[src/rtl/pipe_stage_pkg.sv]
// Shared widths and constants for pipe_stage_reg instantiations, so every
// pipeline boundary pulls its field widths from one place.
package pipe_stage_pkg;

    localparam int CNT_W_DEF = 16;
    localparam logic [CNT_W_DEF-1:0] CNT_MAX = '1;

    localparam int PIPE_CTRL_W_DEF   = 8;
    localparam int PIPE_DATA_W_DEF   = 256;

    // Per-boundary field widths (control bits, then packed data payload).
    localparam int PIPE_CTRL_W_IFID  = 1;
    localparam int PIPE_DATA_W_IFID  = 64;
    localparam int PIPE_CTRL_W_IDEX  = 8;
    localparam int PIPE_DATA_W_IDEX  = 256;
    localparam int PIPE_CTRL_W_EXMEM = 6;
    localparam int PIPE_DATA_W_EXMEM = 160;
    localparam int PIPE_CTRL_W_MEMWB = 4;
    localparam int PIPE_DATA_W_MEMWB = 96;

endpackage

[src/rtl/pipe_skid_entry.sv]
// One valid/ctrl/data holding entry. Priority: Reset > clear > load.
// The ctrl output reads zero whenever the entry is empty.
module pipe_skid_entry #(
    parameter int CTRL_W = 8,
    parameter int DATA_W = 256
) (
    input  logic              Clk,
    input  logic              Reset,
    input  logic              clear,
    input  logic              load,
    input  logic [CTRL_W-1:0] load_ctrl,
    input  logic [DATA_W-1:0] load_data,
    output logic              valid,
    output logic [CTRL_W-1:0] ctrl,
    output logic [DATA_W-1:0] data
);

    logic [CTRL_W-1:0] ctrl_q;

    // NOTE: state uses <= so every flop samples pre-edge values; the wide data
    // register is reset too because OutData must read 0 after Reset.
    always_ff @(posedge Clk) begin
        if (Reset) begin
            valid  <= 1'b0;
            ctrl_q <= '0;
            data   <= '0;
        end else if (clear) begin
            valid  <= 1'b0;
            ctrl_q <= '0;
        end else if (load) begin
            valid  <= 1'b1;
            ctrl_q <= load_ctrl;
            data   <= load_data;
        end
    end

    assign ctrl = valid ? ctrl_q : '0;

endmodule

[src/rtl/pipe_stage_reg.sv]
// Generic pipeline stage register with valid/ready, flush and stall counter.
// Define PIPE_STAGE_REG_SKID_EN to add a one-entry skid buffer (registered InReady).
module pipe_stage_reg
    import pipe_stage_pkg::*;
#(
    parameter int CTRL_W = PIPE_CTRL_W_DEF,
    parameter int DATA_W = PIPE_DATA_W_DEF,
    parameter int CNT_W  = CNT_W_DEF
) (
    input  logic              Clk,
    input  logic              Reset,
    input  logic              Flush,
    input  logic              InValid,
    output logic              InReady,
    input  logic [CTRL_W-1:0] InCtrl,
    input  logic [DATA_W-1:0] InData,
    output logic              OutValid,
    input  logic              OutReady,
    output logic [CTRL_W-1:0] OutCtrl,
    output logic [DATA_W-1:0] OutData,
    output logic [CNT_W-1:0]  StallCount
);

    localparam logic [CNT_W-1:0] SAT_MAX = '1;

    logic              main_valid;
    logic              main_load;
    logic              main_clear;
    logic [CTRL_W-1:0] load_ctrl;
    logic [DATA_W-1:0] load_data;
    logic              emit;
    logic              stall;

    assign emit  = main_valid && OutReady;
    assign stall = main_valid && !OutReady;

`ifdef PIPE_STAGE_REG_SKID_EN
    logic              skid_valid;
    logic              skid_load;
    logic              skid_clear;
    logic [CTRL_W-1:0] skid_ctrl;
    logic [DATA_W-1:0] skid_data;

    assign InReady = !skid_valid;

    // A parked skid word always drains into main before new input is taken.
    always_comb begin
        main_load  = 1'b0;
        main_clear = Flush;
        skid_load  = 1'b0;
        skid_clear = Flush;
        load_ctrl  = InCtrl;
        load_data  = InData;
        if (skid_valid) begin
            load_ctrl  = skid_ctrl;
            load_data  = skid_data;
            main_load  = emit;
            skid_clear = Flush || emit;
        end else if (InValid && !Flush) begin
            main_load = !main_valid || OutReady;
            skid_load = stall;
        end else begin
            main_clear = Flush || emit;
        end
    end

    pipe_skid_entry #(.CTRL_W(CTRL_W), .DATA_W(DATA_W)) u_skid (
        .Clk       (Clk),
        .Reset     (Reset),
        .clear     (skid_clear),
        .load      (skid_load),
        .load_ctrl (InCtrl),
        .load_data (InData),
        .valid     (skid_valid),
        .ctrl      (skid_ctrl),
        .data      (skid_data)
    );
`else
    logic accept;

    assign InReady    = !main_valid || OutReady;
    assign accept     = InValid && InReady && !Flush;
    assign main_load  = accept;
    assign main_clear = Flush || (emit && !accept);
    assign load_ctrl  = InCtrl;
    assign load_data  = InData;
`endif

    pipe_skid_entry #(.CTRL_W(CTRL_W), .DATA_W(DATA_W)) u_main (
        .Clk       (Clk),
        .Reset     (Reset),
        .clear     (main_clear),
        .load      (main_load),
        .load_ctrl (load_ctrl),
        .load_data (load_data),
        .valid     (main_valid),
        .ctrl      (OutCtrl),
        .data      (OutData)
    );

    assign OutValid = main_valid;

    always_ff @(posedge Clk) begin
        if (Reset) begin
            StallCount <= '0;
        end else if (stall && StallCount != SAT_MAX) begin
            StallCount <= StallCount + CNT_W'(1);
        end
    end

endmodule

[config.mk]
export PLATFORM = ihp-sg13g2
export DESIGN_NAME = pipe_stage_reg
export DESIGN_NICKNAME = d
export VERILOG_FILES = /design/src/rtl/pipe_stage_pkg.sv /design/src/rtl/pipe_skid_entry.sv /design/src/rtl/pipe_stage_reg.sv
export SDC_FILE = /design/constraint.sdc
export NUM_CORES = 1
export LEC_CHECK = 0
export BUFFER_PORTS_ARGS = -buffer_cell sg13g2_buf_2
export CAP_MARGIN = 20
export CORE_AREA = 24 24 205 297
export DETAILED_ROUTE_END_ITERATION = 8
export DIE_AREA = 0 0 229 321
export PLACE_DENSITY = 0.76
export SLEW_MARGIN = 20
export SYNTH_ARGS = -nofsm -noshare
export SYNTH_HDL_FRONTEND = slang
export SYNTH_SLANG_ARGS = --single-unit
[constraint.sdc]
create_clock -name Clk -period 1.5 [get_ports Clk]
set_input_delay 0.45 -clock Clk [delete_from_list [all_inputs] [get_ports Clk]]
set_output_delay 0.45 -clock Clk [all_outputs]
set_load 0.02 [all_outputs]
==> metrics, run 1 <==
Longest Clk Path Bufs=3; Post-route DRC=0; FMAX=711.8 MHz; flop2flop setup slack=~0.15 ns; Reg2Reg Capture Point=StallCount[14]; Post-CTS Setup Bufs=0; CP Max Fanout=8; Top FF cell, synth=dfrbpq_1; pre-CTS worst setup slack=-0.02894 ns; Yosys reg bits=281; initial drt markers=616; Cell Area, Synth=around 22000 sq um; diode count=0; cts bufs inserted=45; share of layout cells above drive strength 1=30.04%; pins over their fanout limit=0; max-slew violations=0; Worst Hold Class=register to register; Multi-input gate area=just over 7000 sq um; IO buf count=550; CP endpoint=OutCtrl[7]; num rows=slightly above 70; Layout area overhead=42.88%; CTS sink cnt=281; die width=between 200 and 250 microns; total power=18.62 mW; Worst Setup SP=u_main.valid; R2R depth=4; CP Capture Type=output pin; Top-Level Pins=551; fillers=2373; number of global-route vias before repair=11747; Lkg Pwr=1275 nW; CP required=1.05 ns; nets=around 2500; status=completed; Well Taps=0; gr usage total=10.94%; Clock Tree Root=buf_8; Worst EP arrival=0.95 ns; dpl hpwl=52900 microns; CTS tree=built; pin count of the biggest net entering global routing=9; clock transition at the registers of the reported paths=0.03 ns; CP Class=register to output pin; endpoints failing setup=0; first-pass GRT wire length=around 90000 microns; final worst path period need=roughly 1.4 ns; Mapped Cells=1269; Setup Skew=0.007650 ns; Initial Util=45.56%; FF+latch area=about 14000 sq um; final estimated routing congestion in global placement=about 0.63; max_slew headroom=86.15%; vias=11360; Period Utilization, post-route=93.66%; Worst VDD drop=21.94 mV; total of max-cap violations=0; Critical R2R Launch=StallCount[0]; PwrDens=588.9 nW/um^2; wire per inst=28.30 microns; initial antenna violation count=0; Die Y=roughly 320 microns; Routed Antenna Nets=0; hold buffers post-CTS=0; DRT Pass-1 Iters=5; final hold viol count=0; post-synthesis cell type count=30; post-synthesis sequential area ratio=62.21%; vias per cell=5.124; Core Area=~49000 sq um; gr ovfl total=0; WL final=62750 microns; post-route worst setup slack=0.09514 ns; RSZ-0062 raised after global routing=no; CTS H-tree lvls=3; Post-Syn Area per Cell=17.44 sq um; Synth Warn #=1; die area=73510 sq um; measured slew at the worst slew-check pin=0.3472 ns; Worst setup SP type=register; Worst-Skew Late Latency=0.31 ns
placed cells by master, fill, tap and decap left out, types with 3 or more instances in the layout:
master and n:
dfrbpq_1 280, nand3_1 3, nand2_1 533, buf_16 41, a21oi_1 273, mux2_1 6, nor2b_1 6, o21ai_1 5
inv_1 12, buf_2 585, buf_1 105, nor2_1 12, nand3b_1 5, nor3_1 5, tiehi 281, buf_8 22
buf_4 11, nand4_1 6, and2_1 8
repair_timing:
item                       4_1_cts  5_1_grt
gates cloned                     0        0
gates resized for setup          3        3
setup endpoints to repair        6        7
Yosys cell counts, types with 6 or more instances:
master | number | area (sq um)
dfrbpq_1 | 281 | 13770
buf_2 | 25 | 226.8
inv_1 | 11 | 59.88
nor2_1 | 12 | 87.09
mux2_1 | 6 | 108.9
nand4_1 | 6 | 65.32
buf_8 | 21 | 495.3
nor2b_1 | 6 | 54.43
buf_1 | 42 | 304.8
buf_4 | 9 | 130.6
and2_1 | 8 | 72.58
a21oi_1 | 273 | 2477
nand2_1 | 533 | 3868
report_power, final:
| group | total (mW) | internal, mW | switching, mW |
|---|---|---|---|
| registers | 10.6 | 10.5 | 0.101 |
| logic | 1.36 | 0.553 | 0.811 |
| clock network | 6.62 | 4.40 | 2.22 |
worst max-delay path: stages (launching register included):
cell,delay [ns]
dfrbpq_2,0.21
buf_4,0.11
buf_4,0.11
and2_1,0.11
buf_4,0.11
cell type report:
| cell class | instances | area share [%] |
|---|---|---|
| Clock buffer | 50 | 6.553 |
| Clock inverter | 1 | 0.01722 |
| Inverter | 11 | 0.1894 |
| Multi-Input combinational cell | 879 | 22.58 |
| Timing Repair Buffer | 714 | 20.67 |
| Sequential cell | 281 | 43.54 |
| Tie cell | 281 | 6.450 |
how the worst min path moves through the flow:
stage / startpoint / to / slack [ns] / depth (start not counted)
floorplan: u_main.ctrl_q[2] / u_main.ctrl_q[2] / 0.28 / 2
global placement: u_main.data[50] / u_main.data[50] / 0.28 / 2
detailed placement: u_main.data[50] / u_main.data[50] / 0.29 / 2
CTS: InData[50] / u_main.data[50] / 0.28 / 3
global route: InData[216] / u_main.data[216] / 0.27 / 3
finish: u_main.data[115] / u_main.data[115] / 0.29 / 2
flip-flops by register name, indices dropped and copies added, names as in the netlist:
| signal | cells |
|---|---|
| StallCount | 16 |
| u_main.valid | 1 |
| u_main.ctrl_q | 8 |
| u_main.data | 256 |
stage by stage:
| step | instance area (sq um) | setup TNS [ns] | utilization [%] | hold WS, ns | instances |
|---|---|---|---|---|---|
| after floorplan | 24160 | 0 | - | 0.2764 | 1549 |
| after global placement | 29520 | 0 | 60.78 | 0.2824 | 2166 |
| after detailed placement | 29520 | -0.1753 | 60.78 | 0.2869 | 2166 |
| after CTS | 31610 | 0 | 65.08 | 0.2815 | 2217 |
| after global routing | 31620 | 0 | 65.10 | 0.2703 | 2217 |
| final | 31620 | 0 | 65.10 | 0.2934 | 2217 |
per-layer routing:
layer   up-vias  wire, microns  track usage, %
Metal1     5963              -               -
Metal2     5171          30580           25.64
Metal3      226          30560           18.64
Metal4        0           1604          0.1417
Metal5        -              0               0
kinds of logic after synthesis:
group	synth area share, %
and+or+nand+nor	20.26
muxes	0.4920
buffers and inverters	5.502
AOI/OAI and AO/OA	11.50
DFF	62.21
other	0.03280
(Power assumes the default switching activity.)
==> run 2, diff against run 1 <==
- PLACE_DENSITY: 0.76 -> default
- PLACE_DENSITY_LB_ADDON: default -> 0.25
==> metrics, run 2 (same netlist as run 1, synthesis figures left out) <==
pins over their fanout limit=0; max FFs per register=256; Critical R2R Launch=StallCount[0]; CP required=1.05 ns; worst hold slack=0.2896 ns; nets=2500; measured slew at the worst slew-check pin=0.3437 ns; first-pass GRT wire length=90910 microns; Top-Level Pins=551; num rows=71; flop2flop setup slack=0.20 ns; vias=11275; grt peak-use layer=Metal2; FF+latch area=13770 sq um; share of layout cells above drive strength 1=29.75%; Biggest register=u_main.data; total power=18.66 mW; PwrDens=585.0 nW/um^2; CP max-delay cell=dfrbpq_1; endpoints failing setup=0; Min-Delay Path Depth=2; critical path cell sequence=buf_2, buf_1, and2_1, buf_2; Multi-input gate area=7138 sq um; CP Class=register to output pin; sw frac=16.84%; Worst EP arrival=0.96 ns; Metal4 GRT Util=0%; part of the power in registers=around 57%; most common cell after layout, fill and taps aside=buf_2; max_slew headroom=86.29%; fillers=roughly 2400; Buf/Inv on CP=3; CTS sink cnt=about 280; final worst path period need=1.406 ns; Routed Antenna Nets=0; initial drt markers=between 600 and 700; cts bufs inserted=45; Well Taps=0; FMAX=711.1 MHz; Worst Hold Class=register to register; CP Capture Type=output pin; Die Y=321 microns; Period Utilization, post-route=a little over nine tenths; Post-CTS Setup Bufs=0; status=completed; most used cell along the critical path=buf_2; Setup Skew=about 0.0073 ns; switching power=~3.1 mW; Worst setup SP type=register; CTS H-tree lvls=3; Worst VDD drop=28.36 mV; critical path's top delay family=buffers and inverters; biggest regs=u_main.data (256), StallCount (16), u_main.ctrl_q (8); Core Area=roughly 50000 sq um; max-slew violations=0; Post-route DRC=0; wire per inst=approximately 28 microns; CP Max Fanout=7; combinational power share=7.5%; pin count of the biggest net entering global routing=9; final estimated routing congestion in global placement=roughly 0.62; Clock Tree Root=buf_8; die width=229 microns; total of max-cap violations=0; Int Pwr=15.51 mW; RSZ-0062 raised after global routing=yes; Reg2Reg Capture Point=StallCount[14]; GR Util Metal2=24.86%; initial antenna violation count=0; clock transition at the registers of the reported paths=0.03 ns; final hold viol count=0; dpl hpwl=53350 microns; Clock power frac=35.5%; die area=73510 sq um; Worst Setup SP=u_main.valid; most frequent cells in the layout=578 x buf_2, 533 x nand2_1, 281 x dfrbpq_1, 281 x tiehi, 273 x a21oi_1; Initial Util=between 40% and 50%; max incr delay on CP=0.18 ns; IO buf count=550; Final TNS setup=0 ns; WL final=between 60000 and 70000 microns; diode count=0; Metal3 usage=around a fifth; Layout area overhead=44.10%; Worst path depth=4; DRT Pass-1 Iters=5; number of global-route vias before repair=11920; R2R depth=4; CTS tree=built; gr usage total=11.00%; Worst-Skew Late Latency=0.31 ns; Lkg Pwr=1251 nW; gr ovfl total=0; vias per cell=5.045; CP endpoint=OutCtrl[6]; Longest Clk Path Bufs=3
[run 2: cell types whose count changed in the layout (fill, tap and decap cells not counted)]
cell,before,now
buf_16,41,42
buf_1,105,123
dfrbpq_1,280,281
buf_2,585,578
buf_4,11,9
dfrbpq_2,1,0
buf_8,22,30
[run 2: per-stage QoR]
| step | std cells | utilization [%] | worst slack [ns] | cell area (sq um) |
|---|---|---|---|---|
| 2_1_floorplan | 1549 | - | 0.2386 | 24160 |
| 3_3_place_gp | 2184 | 61.38 | -0.02086 | 29810 |
| 3_5_place_dp | 2184 | 61.38 | -0.05555 | 29810 |
| 4_1_cts | 2235 | 65.66 | 0.04319 | 31890 |
| 5_1_grt | 2235 | 65.66 | -0.02986 | 31890 |
| 6_report | 2235 | 65.66 | 0.09363 | 31890 |
[run 2: power groups by stage]
stage	Clock (mW)	Sequential, mW	Combinational [mW]
floorplan	0	10.9	0.507
global placement	0	10.7	1.36
detailed placement	0	10.7	1.38
CTS	6.69	10.6	1.38
global route	6.97	10.7	1.53
finish	6.62	10.6	1.39
[run 2: worst reg2reg max path: stages, from the launching register on]
cell      delay, ns
dfrbpq_1       0.25
nand4_1        0.28
nor4_2         0.26
nor2b_1        0.20
mux2_1         0.19
[run 2: area by class of cell]
type / count / share of cell area, %
Clock inverter: 1 / 0.01707
Sequential cell: 281 / 43.17
Inverter: 11 / 0.1878
Timing Repair Buffer: 732 / 21.35
Multi-Input combinational cell: 879 / 22.38
Tie cell: 281 / 6.395
Clock buffer: 50 / 6.498
[run 2: worst min-delay path by stage]
stage / startpoint / end
CTS: InData[200] / u_main.data[200]
floorplan: u_main.ctrl_q[2] / u_main.ctrl_q[2]
global placement: u_main.data[49] / u_main.data[49]
global route: InData[37] / u_main.data[37]
finish: u_main.data[147] / u_main.data[147]
detailed placement: u_main.data[147] / u_main.data[147]
[run 2: repair_timing]
item | CTS | global route
pin swaps | 0 | 0
hold buffers | 0 | 0
gates resized for setup | 1 | 0
endpoints found under the setup margin | 7 | 8
[run 2: metal layers]
metal   share of wire [%]  up-vias  wire [microns]
Metal5              0.013        -               8
Metal4                1.9        2            1199
Metal3                 51      177           31870
Metal2                 47     5089           29660
Metal1                  -     6007               -
==> run 3, diff against run 2 <==
- CAP_MARGIN: 20 -> 25
- CORE_AREA: 24 24 205 297 -> 24 24 257 237
- DIE_AREA: 0 0 229 321 -> 0 0 281 261
==> metrics, run 3 (same netlist as run 1, synthesis figures left out) <==
grt peak-use layer=Metal2; CP required=1.05 ns; dpl hpwl=between 50000 and 60000 microns; Core Area=48400 sq um; clock transition at the registers of the reported paths=approximately 0.030 ns; initial drt markers=656; measured slew at the worst slew-check pin=0.3963 ns; Metal4 GRT Util=0.1735%; Worst Setup SP=u_main.valid; die area=roughly 73000 sq um; max FFs per register=256; max-slew violations=0; Initial Util=45.72%; Clock power frac=35.6%; total of max-cap violations=0; Post-CTS Setup Bufs=0; PwrDens=584.4 nW/um^2; Well Taps=0; nets=2503; final worst path period need=1.401 ns; Layout area overhead=44.47%; IO buf count=550; first-pass GRT wire length=slightly above 90000 microns; cts bufs inserted=45; CTS sink cnt=281; CTS H-tree lvls=3; Biggest register=u_main.data; CP Class=register to output pin; Worst EP arrival=0.95 ns; max_slew headroom=84.19%; gr usage total=10.80%; Worst-Skew Late Latency=~0.3 ns; Post-route DRC=0; Clock Tree Root=buf_8; Longest Clk Path Bufs=3; most common cell after layout, fill and taps aside=buf_2; number of global-route vias before repair=11750; Int Pwr=15.52 mW; Die Y=261 microns; sw frac=16.92%; hold wc startpoint=u_main.data[250]; Routed Antenna Nets=0; Worst setup SP type=register; switching power=3.161 mW; Top-Level Pins=between 500 and 600; final core utilization=66.05%; fin area=31970 sq um; Min-Delay Path Depth=2; vias per cell=5.115; status=completed; endpoints failing setup=0; pin count of the biggest net entering global routing=9; post-route worst setup slack=0.09858 ns; wire per inst=28.02 microns; Lkg Pwr=around 1200 nW; part of the power in registers=between 50% and 60%; final hold viol count=0; biggest regs=u_main.data (256), StallCount (16), u_main.ctrl_q (8); Reg2Reg Capture Point=u_main.data[42]; R2R depth=9; combinational power share=7.5%; vias=about 11000; CP Capture Type=output pin; Critical R2R Launch=u_main.valid; flop2flop setup slack=0.14 ns; GR Util Metal2=26.99%; area post-placement=roughly 30000 sq um; CP Max Fanout=5; num rows=55; Period Utilization, post-route=between 90% and 100%; diode count=0; initial antenna violation count=0; WL final=62710 microns; gr ovfl total=0; FMAX=713.6 MHz; pre-CTS worst setup slack=-0.2065 ns; Hold EP=u_main.data[250]; Setup Skew=approximately 0.0059 ns; Metal3 usage=17.07%; pins over their fanout limit=0; DRT Pass-1 Iters=5; share of layout cells above drive strength 1=29.98%; final estimated routing congestion in global placement=around 0.6; Worst Hold Class=register to register; Worst VDD drop=14.88 mV; CTS tree=built; die width=approximately 280 microns; most frequent cells in the layout=578 x buf_2, 533 x nand2_1, 281 x tiehi
[run 3: changes by cell type in the layout (fill, tap and decap cells not counted), moves of 2 or more]
cell / before / now
buf_8: 30 / 34
buf_4: 9 / 7
and2_1: 8 / 6
and2_2: 0 / 2
[run 3: critical path, stage by stage, from the launching register on]
cell and delay (ns):
dfrbpq_2 0.21, nor2b_1 0.17, inv_1 0.07, buf_1 0.09
buf_2 0.11
[run 3: power by group through the flow]
stage               Sequential (mW)  Clock [mW]  Combinational (mW)
floorplan                      10.9           0               0.507
global placement               10.7           0                1.36
detailed placement             10.7           0                1.38
CTS                            10.6        6.70                1.39
global route                   10.7        6.97                1.53
finish                         10.6        6.64                1.40
[run 3: area by class of cell]
cell class / count / area (sq um)
clock buffers: 50 / 2072
tie cells: 281 / 2039
repair buffers: 735 / 6880
multi-input cells: 879 / 7145
inverters: 11 / 59.88
fillers: 2406 / 16430
clock inverters: 1 / 5.443
flip-flops and latches: 281 / 13770
[run 3: how the worst max path moves through the flow]
stage | endpoint | slack, ns | depth (start not counted)
CTS | OutCtrl[2] | 0.02 | 4
finish | InReady | 0.1 | 4
global placement | u_main.data[33] | -0.11 | 8
floorplan | u_main.data[163] | 0.24 | 8
detailed placement | u_main.data[54] | -0.21 | 9
global route | u_main.data[12] | -0.006 | 9
[run 3: layer usage]
metal	routed length [microns]	vias up
Metal4	1699	0
Metal5	0	-
Metal2	33500	5227
Metal1	-	6013
Metal3	27510	207
[run 3: what timing repair did]
action / in CTS / in global routing
endpoints found under the setup margin: 4 / 26
hold buffers: 0 / 0
gates resized for setup: 3 / 6
pin swaps: 0 / 0
[run 3: metrics by stage]
stage                     hold slack (ns)  cells  TNS (ns)  power [mW]
after floorplan                    0.2764   1549         0       11.38
after global placement             0.2811   2180    -6.591       12.06
after detailed placement           0.2858   2187    -12.02       12.10
after CTS                          0.2792   2238         0       18.73
after global routing               0.2763   2238  -0.01198       19.16
final                              0.2933   2238         0       18.68
